## src/rtl/counter_request_source.sv

```systemverilog
// counter_request_source
//
// Turns asynchronous plus/minus pulse trains into one-at-a-time increment
// requests for a single plus/minus counter cell. Pulses are synchronized and
// edge-detected. Their net effect is kept as a signed pending count. One unit
// at a time is moved from that count into a held request, which stays up
// until the counter cell's service strobe clears it.
//
// Ports
//   CLOCK  in   system clock, rising edge
//   rst    in   asynchronous reset, active high
//   PLSP   in   external plus pulse (async level, rising edge = +1)
//   PLSM   in   external minus pulse (async level, rising edge = -1)
//   CR     in   service strobe from the counter cell
//   GOJAM  in   synchronous restart (clears count and request, keeps flags)
//   CP     out  plus-increment request
//   CM     out  minus-increment request
//   PEND   out  signed net pending count, outstanding request excluded
//   OVF    out  sticky saturation flag
//   SPUR   out  sticky flag: CR seen with no request outstanding
//
// state | meaning
// ------+-----------------------------------------------------------
// IDLE  | no request; launches one as soon as PEND is non-zero
// REQP  | plus request held on CP until CR
// REQM  | minus request held on CM until CR
// GAP   | one mandatory quiet cycle after a serviced request
module counter_request_source #(
  parameter int CNT_W    = 4,
  parameter int MAX_PEND = 15
) (
  input  logic               CLOCK,
  input  logic               rst,
  input  logic               PLSP,
  input  logic               PLSM,
  input  logic               CR,
  input  logic               GOJAM,
  output logic               CP,
  output logic               CM,
  output logic signed [CNT_W:0] PEND,
  output logic               OVF,
  output logic               SPUR
);

  // Two guard bits above PEND keep the unclamped sum exact.
  localparam int SUM_W = CNT_W + 3;
  localparam logic signed [SUM_W-1:0] SAT_HI = SUM_W'(MAX_PEND);
  localparam logic signed [SUM_W-1:0] SAT_LO = -SAT_HI;

  typedef enum logic [1:0] {
    IDLE = 2'd0,
    REQP = 2'd1,
    REQM = 2'd2,
    GAP  = 2'd3
  } state_t;

  state_t state, state_nx;

  // [0] = s1, [1] = s2, [2] = s3 (history)
  logic [2:0] sync_p;
  logic [2:0] sync_m;
  logic       ev_p;
  logic       ev_m;

  logic signed [SUM_W-1:0] pend_ext;
  logic signed [SUM_W-1:0] inc_p;
  logic signed [SUM_W-1:0] inc_m;
  logic signed [SUM_W-1:0] adj;
  logic signed [SUM_W-1:0] sum;
  logic signed [CNT_W:0]   pend_nx;
  logic                    ovf_set;
  logic                    spur_set;
  logic                    pend_pos;
  logic                    pend_neg;

  assign ev_p = sync_p[1] & ~sync_p[2];
  assign ev_m = sync_m[1] & ~sync_m[2];

  assign pend_neg = PEND[CNT_W];
  assign pend_pos = ~PEND[CNT_W] & (PEND != '0);

  assign CP = (state == REQP);
  assign CM = (state == REQM);

  always_ff @(posedge CLOCK or posedge rst) begin
    if (rst) begin
      state <= IDLE;
    end else begin
      state <= state_nx;
    end
  end

  // Next state, launch adjustment and spurious-strobe detection.
  always_comb begin
    state_nx = state;
    adj      = '0;
    spur_set = 1'b0;
    case (state)
      IDLE: begin
        spur_set = CR;
        if (pend_pos) begin
          state_nx = REQP;
          adj      = '1;
        end else if (pend_neg) begin
          state_nx = REQM;
          adj      = {{(SUM_W-1){1'b0}}, 1'b1};
        end
      end
      REQP, REQM: begin
        if (CR) state_nx = GAP;
      end
      GAP: begin
        spur_set = CR;
        state_nx = IDLE;
      end
      default: state_nx = IDLE;
    endcase
    if (GOJAM) begin
      state_nx = IDLE;
      spur_set = 1'b0;
    end
  end

  // Net pulse events plus launch adjustment, then saturate.
  always_comb begin
    pend_ext = {{(SUM_W-CNT_W-1){PEND[CNT_W]}}, PEND};
    inc_p    = {{(SUM_W-1){1'b0}}, ev_p};
    inc_m    = {{(SUM_W-1){1'b0}}, ev_m};
    sum      = pend_ext + inc_p - inc_m + adj;
    pend_nx  = sum[CNT_W:0];
    ovf_set  = 1'b0;
    if (sum > SAT_HI) begin
      pend_nx = SAT_HI[CNT_W:0];
      ovf_set = 1'b1;
    end else if (sum < SAT_LO) begin
      pend_nx = SAT_LO[CNT_W:0];
      ovf_set = 1'b1;
    end
  end

  always_ff @(posedge CLOCK or posedge rst) begin
    if (rst) begin
      sync_p <= '0;
      sync_m <= '0;
      PEND   <= '0;
      OVF    <= 1'b0;
      SPUR   <= 1'b0;
    end else begin
      // Synchronizers run through GOJAM so an edge in flight still lands.
      sync_p <= {sync_p[1:0], PLSP};
      sync_m <= {sync_m[1:0], PLSM};
      if (GOJAM) begin
        PEND <= '0;
      end else begin
        PEND <= pend_nx;
        if (ovf_set) OVF <= 1'b1;
      end
      if (spur_set) SPUR <= 1'b1;
    end
  end

endmodule

```

## config.mk

```make
export PLATFORM = asap7
export DESIGN_NAME = counter_request_source
export DESIGN_NICKNAME = d
export VERILOG_FILES = /design/src/rtl/counter_request_source.sv
export SDC_FILE = /design/constraint.sdc
export NUM_CORES = 1
export LEC_CHECK = 0
export BUFFER_PORTS_ARGS = -buffer_cell BUFx2_ASAP7_75t_R
export CAP_MARGIN = 20
export CORE_MARGIN = 1
export CORE_UTILIZATION = 50
export CORNER = WC
export CTS_BUF_LIST = BUFx8_ASAP7_75t_R
export DETAILED_ROUTE_END_ITERATION = 6
export PLACE_DENSITY = 0.75
export REMOVE_ABC_BUFFERS = 1
export SLEW_MARGIN = 20
export SYNTH_ARGS = -nofsm -noshare
export SYNTH_HDL_FRONTEND = slang
export SYNTH_SLANG_ARGS = --single-unit
```

## constraint.sdc

```tcl
# times in ps, capacitances in fF
create_clock -name CLOCK -period 590 [get_ports CLOCK]
set_clock_uncertainty 20 [all_clocks]
set_input_delay 88.5 -clock CLOCK [delete_from_list [all_inputs] [get_ports CLOCK]]
set_output_delay 88.5 -clock CLOCK [all_outputs]
set_load 5 [all_outputs]
```

[Yosys cells after proc, flatten, opt, wreduce, memory -nomap -nowiden]
Index checks and enable logic that the tools add are counted.
Storage, ports and cells
  register bits after elaboration: 15
  latch bits: 0
  memory bits (writable): 0
  ROM bits: 0
  bits of input ports: 6
  output and inout bits: 9
  logic and storage cells: 44
  memories kept: 0
Cells by class
  add/subtract/negate cells: 3
  multipliers: 0
  div/mod/pow operators: 0
  magnitude comparators: 2
  equality and inequality tests: 5
  shifts and indexed selects: 0
  mux-type cells: 15
  bitwise operators: 7
  reductions and logical operators: 6
Operator list (count)
  $mux 5: 3
  $mux 7: 2
  $mux 2: 4
  $add 7x7->7: 1
  $gt 7x5->1 const B: 1
  $lt 7x5->1 const B: 1
  $sub 6x2->7: 1
  $add 5x2->6: 1
  $pmux 2 s3: 1
  $mux 1: 5
  $reduce_bool 5->1: 1
  $eq 2x2->1 const B: 2
  $ne 4x4->1 const B: 1
  $not 1->1: 4
  $reduce_and 2->1: 2
  $reduce_or 2->1: 2
  $and 1x1->1: 3
  $ne 3x3->1 const B: 1
  $eq 2x1->1 const B: 1
  $logic_not 2->1: 1

[Logic depth before layout (Yosys ltp)]
Gate-level depths: netlist of run 1.
  word-level depth: 9
  mapped depth: 12
  depth with buffers taken out: 11

[Worst setup path after synthesis of run 1]
Ideal clock, no wire load.
  path type: reg2reg
  start: register PEND[2]
  end: register OVF
  library setup time: 34.7 ps
  arrival time: 588.2 ps
  required time: 535.3 ps
  setup slack: -53.0 ps
  cell stages (with the launch flop): 11
  clock period less this slack: 643.0 ps
  path through: DFFASRHQNx1 -> BUFx2 -> AND4x1 -> OR3x1 -> XNOR2x2 -> FAx1 -> INVx1 -> OR4x2 -> OR3x1 -> NAND2x1 -> OA31x2
Between the ends
  word-level cells in the longest chain between the ends: 9
Ends and longest elaborated chain
  start: declaration: RTL line 40  | output logic signed [CNT_W:0] PEND,
  start signal: assignment: RTL line 155  | PEND <= pend_nx;
  parallel branches: the longest is 4 deep, another holds $sub 6x2->7
  $add 7x7->7 *: RTL line 129  | sum = pend_ext + inc_p - inc_m + adj;
  $lt 7x5->1: RTL line 135  | end else if (sum < SAT_LO) begin
  $mux 1: RTL line 135
  $mux 1 *: RTL line 132  | if (sum > SAT_HI) begin
  $reduce_and 2->1 (no line) *
  end signal: assignment: RTL line 146  | OVF <= 1'b0;
  end signal: assignment: RTL line 156  | if (ovf_set) OVF <= 1'b1;
  end: declaration: RTL line 41  | output logic OVF,
Mark *: on every way between the ends.
A chain may end at the register's enable or synchronous reset.

[Worst setup path in the final report of run 1]
  start: register sync_m[1]
  end: register PEND[0]
Between the ends
  word-level cells in the longest chain between the ends: 7
Ends and longest elaborated chain
  start: declaration: RTL line 61  | logic [2:0] sync_m;
  start signal: assignment: RTL line 151  | sync_m <= {sync_m[1:0], PLSM};
  $and 1x1->1 *: RTL line 77  | assign ev_m = sync_m[1] & ~sync_m[2];
  $sub 6x2->7 *: RTL line 129
  $add 7x7->7 *: RTL line 129
  $lt 7x5->1: RTL line 135
  $mux 5: RTL line 135
  $mux 5 *: RTL line 132
  $mux 5 *: RTL line 152  | if (GOJAM) begin
Every way passes the cells marked *; elsewhere a longest branch is shown, timed or not.

==> results of run 1 <==
cell usage in the layout, fill, tap and decap left out, drive strengths merged, types with 2 or more instances in the layout:
cell type | Yosys | routed
AND2 | 3 | 3
BUF | 4 | 30
OA211 | 4 | 4
AO21 | 5 | 5
AND3 | 5 | 5
NAND2 | 6 | 6
AOI21 | 2 | 2
DFFASRHQN | 15 | 15
NOR2 | 5 | 5
OA21 | 8 | 8
INV | 21 | 22
OA31 | 2 | 2
XNOR2 | 3 | 3
FA | 2 | 2
OR4 | 2 | 2
TIEHI | 1 | 15
OR3 | 3 | 3
registers in the layout, summed over array words and instances (netlist names):
name and flops:
PEND 5, OVF 1, state 2, SPUR 1, sync_p 3, sync_m 3
metal layers:
layer  track usage  vias to the layer above  routed length [um]
M1               -                      373                   -
M2          0.1121                      537                  80
M3          0.1374                       50                 124
M4         0.02337                       10                  19
M5         0.01962                        0                   6
M6               0                        0                   0
M7               0                        -                   0
worst max-delay path, cell delays in order (launching register included):
cell and delay, ps:
DFFASRHQNx1 92, INVx1 23, OA211x2 45, NOR2x1 22, FAx1 35, INVx1 28, FAx1 43, INVx1 37
BUFx2 44, AO21x1 32, OA211x2 57, OA211x2 62, OA31x2 40
cell families after synthesis:
| group | Yosys count | synth area share |
|---|---|---|
| and+or+nand+nor | 27 | 0.1879 |
| buffers and inverters | 25 | 0.1007 |
| AOI/OAI and AO/OA | 23 | 0.2036 |
| DFF | 15 | 0.4362 |
| xor gates and xnor gates | 3 | 0.03691 |
| adders and majority gates | 2 | 0.03132 |
| other | 1 | 0.003356 |
area by class of cell:
| type | instances | share of cell area |
|---|---|---|
| multi-input cells | 55 | 0.3555 |
| clock inverters | 1 | 0.003451 |
| well taps | 36 | 0.06212 |
| tie cells | 15 | 0.03883 |
| inverters | 21 | 0.05608 |
| flip-flops and latches | 15 | 0.3365 |
| clock buffers | 3 | 0.03106 |
| repair buffers | 27 | 0.1165 |
worst max path at each step:
stage / slack (ps) / cells past startpoint / endpoint
2_1_floorplan: -60 / 9 / OVF
3_3_place_gp: 12 / 11 / PEND[0]
3_5_place_dp: -1 / 11 / OVF
4_1_cts: 2 / 10 / PEND[0]
5_1_grt: -18 / 11 / PEND[0]
6_report: 2 / 12 / PEND[0]
power breakdown:
part           switching, W  total [W]  internal, W
registers        0.00000342  0.0000304    0.0000270
clock network    0.00000813  0.0000220    0.0000138
logic             0.0000565   0.000114    0.0000578
total             0.0000681   0.000167    0.0000986
timing repair:
item,in CTS,in global routing
pin swaps,1,8
endpoints found under the setup margin,2,4
resized for setup,0,1
setup buffers,1,2
per-stage QoR:
step           setup TNS [ps]  utilization  cells  total power [W]  setup WS (ps)
2_1_floorplan          -217.7            -    106        0.0001218         -59.92
3_3_place_gp                0       0.6519    166        0.0001416          12.37
3_5_place_dp           -2.048       0.6519    166        0.0001432         -1.386
4_1_cts                     0       0.6785    171        0.0001655          1.986
5_1_grt                -32.20       0.6850    173        0.0001730         -17.89
6_report                    0       0.6850    173        0.0001669          2.151
==> impl_metrics.tcl, run 1 <==
set metrics [dict create \
    status "complete, no violations" \
    seq_area_sq_um 5.686 \
    worstSetupPathType "flip-flop to flip-flop" \
    syn2layout_area_growth_pct 29.64 \
    drc 0 \
    clk_path_buf_depth 2 \
    hold_path_end "sync_m[0]" \
    finalNetCount 146 \
    place_congestion 0.5118 \
    cts_buffers 3 \
    vias_per_cell 5.607 \
    synth_top_area_cell "DFFASRHQNx1" \
    drv_slew 0 \
    ir_drop_mv 5.289 \
    fin_crit_sh 0.9964 \
    grt_setup_unrepaired "yes" \
    syn_inst 96 \
    drv_cap 0 \
    yosys_register_bits 15 \
    required_ps 624 \
    port-buffer-count 14 \
    hold_path_depth 1 \
    start_kind "flip-flop" \
    design.die.area_sq_um 50.48 \
    hold_violations 0 \
    ant_nets 0 \
    syn-cell-area_sq_um 13.04 \
    multi_input_area_sq_um 6.007 \
    synth_area_leaders "DFFASRHQNx1, INVx1, OA21x2" \
    grt-ovfl-total 0 \
    clock_sinks 15 \
    fin_area_sq_um 16.90 \
    htree_num_levels 1 \
    clock-root-buffer "BUFx8" \
    p_leak_nw 158.4 \
    clk_latency_ps 62 \
    ys_seq_area_frac 0.4362 \
    avgSynthCellArea_sq_um 0.1358 \
    synth_top_area_frac 0.4362 \
    min_path_type "primary input to flip-flop" \
    setup_violations 0 \
    endpoint_kind "flip-flop" \
    wl_um 230 \
    synth_common_cells "INVx1, DFFASRHQNx1, OA21x2" \
    core_area_sq_um 24.67 \
    rrSetupSlack_ps 2 \
    cp.arrival_ps 622 \
    initial_utilization 0.5284 \
    routedWlPerCell_um 1.329 \
    vias 970 \
    max_freq_mhz 1701 \
    grt_pass1_vias 934 \
    yosys_most_used_dff "DFFASRHQNx1" \
    power_density_nw_per_um2 9875 \
    die_x_um 7.105 \
    grt_max_degree 16 \
    drive_above_1_share 0.4088 \
    yosysWarningCount 1 \
    rr_endpoint "PEND[0]" \
    hpwl_um 184.9 \
    worstMarginPinSlew_ps 191.1 \
    hold_slack_ps 7.719 \
    grt_usage 0.06053 \
    fp-row-count 18 \
    grt_pass1_wl_um 383 \
    drtIter0Drc 25 \
    fp.dieH_um 7.105 \
    synthDistinctLibCells 25 \
    n_antenna_cell 0 \
    n_fill_cell 136 \
    finalCriticalPeriod_ps 587.8 \
    hp-start "PLSM" \
    path_clk_slew_ps 20 \
    slew_headroom 0.4027 \
    dpl-instance-area_sq_um 16.08 \
    path_max_fanout 4 \
    synthArstFlopShare 1.000 \
    critPathLaunch "sync_m[1]" \
    synthMostInstantiatedCell "INVx1" \
    ff2ff_path_depth 12 \
    hold_buffers 0 \
    cts_tree "done" \
    dr.pass1.iters 2 \
    ios 15 \
    r2r-start "sync_m[1]" \
]
No activity file was read; power rests on OpenSTA's default activity.
==> run 2: changes to the inputs <==
- CORE_ASPECT_RATIO: not set -> 0.7
==> run 2 against run 1 <==
  * Via count rose by 2.0%
  * Sequential power barely moved
  * Non-clock buffer count did not move
  * Combinational power barely moved
  * Cell area fell by 0.60%
  * Clock power fell by 3%
  * Global-route usage rose by 0.20 points
  * Power rose by 0.73%
  * Sequential share of layout area rose by 0.20 points
  * Count of clock-buffer cells in the layout did not move
  * Die area rose by 0.65%
  * First-iteration DRC count rose by 28%
  * Largest power group unchanged
==> impl_metrics.tcl, run 2 (synthesized netlist as in run 1, its figures left out) <==
set metrics [dict create \
    hold_path_depth 1 \
    endpoint_kind "flip-flop" \
    clk_path_buf_depth 2 \
    rrSetupSlack_ps 5 \
    drtIter0Drc 32 \
    initial_utilization 0.5322 \
    rr_endpoint "OVF" \
    hp-start "PLSP" \
    slew_headroom 0.3984 \
    hold_buffers 0 \
    grt_pass1_wl_um 395 \
    layout_commonest_cell "BUFx2" \
    core_area_sq_um 24.49 \
    fp-row-count 15 \
    routedWlPerCell_um 1.449 \
    regMostFlops "PEND" \
    cp.arrival_ps 597 \
    clock-root-buffer "BUFx8" \
    p_comb_frac 0.691 \
    largest_reg_flops 5 \
    grt_setup_unrepaired "yes" \
    p_leak_nw 159.8 \
    setup_violations 0 \
    clock_sinks 15 \
    ant_nets 0 \
    clk_latency_ps 61 \
    switchingPower_w 0.00006851 \
    swShare 0.4076 \
    drv_slew 0 \
    ir_drop_mv 2.300 \
    die_x_um 8.102 \
    seqPwrFrac 0.182 \
    drc 0 \
    final_util 0.6857 \
    hpwl_um 185.7 \
    drive_above_1_share 0.4161 \
    wl_um 242 \
    vias_per_cell 5.922 \
    drv_cap 0 \
    mostFrequentLayoutCells "BUFx2, INVx1, DFFASRHQNx1, TIEHIx1, OA21x2" \
    r2r-start "sync_m[1]" \
    status "complete, no violations" \
    grt_max_degree 16 \
    finalNetCount 146 \
    top_regs "PEND x5, sync_m x3, sync_p x3" \
    design.die.area_sq_um 50.81 \
    path_max_fanout 5 \
    cts_buffers 3 \
    internal-power_w 0.00009941 \
    ff2ff_path_depth 11 \
    power_density_nw_per_um2 10010 \
    n_antenna_cell 0 \
    ios 15 \
    max_freq_mhz 1711 \
    port-buffer-count 14 \
    syn2layout_area_growth_pct 28.85 \
    hold_violations 0 \
    grt_usage 0.06252 \
    grt_pass1_vias 889 \
    hold_path_end "sync_p[0]" \
    worstMarginPinSlew_ps 192.5 \
    fin_crit_sh 0.9909 \
    path_clk_slew_ps 18 \
    finalCriticalPeriod_ps 584.6 \
    start_kind "flip-flop" \
    place_congestion 0.4830 \
    htree_num_levels 1 \
    min_path_type "primary input to flip-flop" \
    n_fill_cell 128 \
    power.share.clock 0.127 \
    cts_tree "done" \
    grt-ovfl-total 0 \
    layout_setup_ws_ps 5.381 \
    required_ps 602 \
    vias 989 \
    worstSetupPathType "flip-flop to flip-flop" \
    pre_cts_slack_ps -5.549 \
    dr.pass1.iters 2 \
    fp.dieH_um 6.271 \
]
## run 2: cell count changes in the layout (fill, tap and decap cells not counted)
cell | previous run | this run
BUFx2 | 27 | 26
BUFx3 | 0 | 1
INVx1 | 20 | 21
INVx2 | 1 | 0
NOR2x1 | 5 | 4
NOR2x2 | 0 | 1
OR3x1 | 3 | 2
OR3x2 | 0 | 1
## run 2: metrics by stage
stage                     hold WS [ps]  instance area (sq um)  setup TNS (ps)   power, W  std cells
after detailed placement         47.64                  15.91          -9.180  0.0001431        160
after global routing             6.506                  16.80          -21.82  0.0001745        167
after floorplan                  47.23                  13.28          -217.7  0.0001218        106
final                            8.427                  16.80               0  0.0001681        167
after CTS                        7.671                  16.49               0  0.0001655        164
after global placement           47.19                  15.91               0  0.0001420        160
## run 2: worst max path at each step
stage	start	endpoint	slack [ps]	depth (start not counted)
finish	sync_m[1]	OVF	5	11
global route	sync_m[1]	OVF	-13	11
CTS	sync_m[1]	OVF	1	11
detailed placement	sync_m[1]	OVF	-6	11
global placement	sync_m[1]	OVF	3	11
floorplan	PEND[3]	OVF	-60	9
## run 2: metal layers
| layer | routed length, um | vias up | track usage |
|---|---|---|---|
| M1 | - | 373 | - |
| M2 | 90 | 528 | 0.1434 |
| M3 | 114 | 75 | 0.1110 |
| M4 | 27 | 13 | 0.02404 |
| M5 | 11 | 0 | 0.03209 |
| M6 | 0 | 0 | 0 |
| M7 | 0 | - | 0 |
## run 2: critical path: stages (launching register included)
cell,delay [ps]
DFFASRHQNx1,92
INVx1,23
OA211x2,50
NOR2x2,19
FAx1,33
INVx1,29
FAx1,43
INVx1,38
OR4x2,67
OR3x2,68
NAND2x1,28
OA31x2,46
## run 2: power by group through the flow
stage | clock [W] | sequential, W | combinational, W
final | 0.0000213 | 0.0000306 | 0.000116
after global routing | 0.0000223 | 0.0000309 | 0.000121
after CTS | 0.0000218 | 0.0000306 | 0.000113
after detailed placement | 0 | 0.0000309 | 0.000112
after global placement | 0 | 0.0000309 | 0.000111
after floorplan | 0 | 0.0000342 | 0.0000876
## run 2: layout make-up
type / instances / area [sq um] / area share
repair buffers: 27 / 1.983 / 0.1181
multi-input cells: 55 / 6.080 / 0.3620
inverters: 21 / 0.9477 / 0.05642
well taps: 30 / 0.8748 / 0.05208
tie cells: 15 / 0.6561 / 0.03906
clock buffers: 3 / 0.5249 / 0.03125
clock inverters: 1 / 0.04374 / 0.002604
flip-flops and latches: 15 / 5.686 / 0.3385
## run 2: repair_timing
item                       4_1_cts  5_1_grt
setup buffers                    0        3
setup endpoints to repair        2        2
pin swaps                        1       10
resized for setup                1        3
==> run 3: changes to the inputs <==
- ABC_AREA: not set -> 1
- PLACE_DENSITY: 0.75 -> 0.74
==> run 3 against run 2 <==
  * Cell area increased by 26%
  * Hold slack improved by 0.32 ps
  * Global-route usage increased by 0.75 points
  * Flip-flop and latch count unchanged
  * Synthesized cell count increased by 33%
  * Synthesized area increased by 25%
  * First-iteration DRC count decreased by 22%
  * Register-to-register slack got worse by 3 ps
  * Core utilization decreased by 0.24 points
  * Non-clock buffer count increased by 14
  * Critical path type unchanged
  * Largest cell class unchanged
==> impl_metrics.tcl, run 3 <==
set metrics [dict create \
    grt_pass1_wl_um 522 \
    fin_crit_sh 0.9966 \
    hold_violations 0 \
    core_area_sq_um 30.98 \
    wl_um 302 \
    synth_top_area_frac 0.3498 \
    drv_slew 0 \
    multi_input_area_sq_um 8.865 \
    grt_max_degree 16 \
    seq_area_sq_um 5.686 \
    layoutNonFillerInstCount 217 \
    design.die.area_sq_um 59.69 \
    yosysWarningCount 1 \
    dr.pass1.iters 2 \
    r2r-start "PEND[2]" \
    cts_tree "done" \
    syn_inst 128 \
    endpoint_kind "flip-flop" \
    port-buffer-count 14 \
    ff2ff_path_depth 12 \
    syn2layout_area_growth_pct 30.22 \
    min_path_type "primary input to flip-flop" \
    vias_per_cell 5.521 \
    setup_violations 0 \
    path_clk_slew_ps 18 \
    wl_m3_um 157 \
    rr_endpoint "PEND[1]" \
    grt_pass1_vias 1171 \
    routedWlPerCell_um 1.392 \
    n_antenna_cell 0 \
    synth_area_leaders "DFFASRHQNx1, AOI21x1, OAI21x1" \
    rrSetupSlack_ps 2 \
    layout_commonest_cell "BUFx2" \
    fp-row-count 17 \
    worstMarginPinSlew_ps 191.1 \
    fin_area_sq_um 21.17 \
    start_kind "flip-flop" \
    clk_latency_ps 61 \
    regMostFlops "PEND" \
    wl_m2_um 112 \
    place_congestion 0.5339 \
    yosys_most_used_dff "DFFASRHQNx1" \
    crit_path_cell_trace "NAND2x2, NOR2x2, AO21x1, FAx1, INVx1, FAx1, OAI21x1, NAND2x1, XOR2x2, AOI21x1, OAI21x1, AOI21x1" \
    slowest_delay_ps 114 \
    avgSynthCellArea_sq_um 0.1270 \
    fp.dieH_um 6.771 \
    drive_above_1_share 0.3388 \
    slowest_stage "DFFASRHQNx1" \
    synthArstFlopShare 1.000 \
    drc 0 \
    drtIter0Drc 25 \
    hpwl_um 260.1 \
    final_util 0.6833 \
    synthDistinctLibCells 22 \
    critPathLaunch "PEND[2]" \
    setup_tns_ps 0 \
    mostFrequentLayoutCells "BUFx2, INVx1, OAI21x1, AOI21x1" \
    yosys_register_bits 15 \
    status "complete, no violations" \
    top_regs "PEND x5, sync_m x3, sync_p x3" \
    vias 1198 \
    hold_buffers 0 \
    grt_usage 0.07006 \
    syn-cell-area_sq_um 16.26 \
    dpl-instance-area_sq_um 20.06 \
    synth_common_cells "INVx1, AOI21x1, OAI21x1" \
    synth_fa_ha_area_frac 0.02511 \
    max_freq_mhz 1701 \
    ios 15 \
    wl_m4_um 28 \
    grt-ovfl-total 0 \
    placed_cells 208 \
    finalNetCount 192 \
    ys_seq_area_frac 0.3498 \
    initial_utilization 0.5247 \
    cp.arrival_ps 596 \
    yosys.area_share.simple 0.1937 \
    grt_setup_unrepaired "yes" \
    synth_comb_area_leader "compound AO/OA/AOI/OAI gates" \
    clock_sinks 15 \
    die_x_um 8.815 \
    hold_path_depth 1 \
    synthMostInstantiatedCell "INVx1" \
    clock-root-buffer "BUFx8" \
    clk_path_buf_depth 2 \
    required_ps 598 \
    drv_cap 0 \
    path_max_fanout 3 \
    ant_nets 0 \
    largest_reg_flops 5 \
    htree_num_levels 1 \
    worstSetupPathType "flip-flop to flip-flop" \
    slew_headroom 0.4029 \
    synth_xor_area_frac 0.04036 \
    crit_end "PEND[1]" \
    finalCriticalPeriod_ps 588.0 \
    cts_buffers 3 \
    n_fill_cell 175 \
    synth_compound_area_frac 0.2789 \
    synth_top_area_cell "DFFASRHQNx1" \
]
run 3: layer usage:
layer	vias up	global-route usage	part of all wire
M7	-	0	0
M5	0	0.008567	0.0099
M3	52	0.1491	0.52
M1	483	-	-
M2	657	0.1525	0.37
M4	6	0.02843	0.093
M6	0	0	0
run 3: timing repair:
action,4_1_cts,5_1_grt
pin swaps,7,7
gates cloned,0,0
setup buffers,3,2
setup endpoints to repair,6,6
gates resized for setup,1,4
run 3: worst min-delay path by stage:
| stage | start | endpoint |
|---|---|---|
| after floorplan | sync_m[0] | sync_m[1] |
| after global placement | sync_m[0] | sync_m[1] |
| after detailed placement | sync_p[0] | sync_p[1] |
| after CTS | PLSM | sync_m[0] |
| after global routing | PLSP | sync_p[0] |
| final | PLSM | sync_m[0] |
run 3: cells by family after synthesis:
kind of cell,after synthesis
XOR/XNOR,4
other,1
buffers and inverters,33
adder cells (fa/ha/maj),2
AND/OR/NAND/NOR,33
flip-flops,15
AO/OA/AOI/OAI,40
run 3: area by class of cell:
cell class	instances	area share
clock buffers	3	0.02479
clock inverters	1	0.002066
inverters	29	0.06405
multi-input cells	79	0.4187
flip-flops and latches	15	0.2686
well taps	34	0.04683
tie cells	15	0.03099
repair buffers	41	0.1439
run 3: critical path, delay by kind of cell (launching register included):
family | cells | cell delay, ps
fa+ha+maj | 2 | 87
simple gates | 3 | 94
buf+inv | 1 | 28
xor+xnor | 1 | 47
flops | 1 | 114
compound gates | 5 | 165
run 3: through the flow:
step / hold WS, ps / setup WS (ps)
after CTS: 8.319 / -3.198
after detailed placement: 48.65 / -26.28
after global routing: 7.070 / -19.31
final: 8.746 / 2.014
after floorplan: 47.23 / -63.18
after global placement: 47.40 / -8.704
Power of run 3 is left out: the tool's default activity adds up to more than one toggle a clock period on the data nets, which glitch-free logic cannot reach.
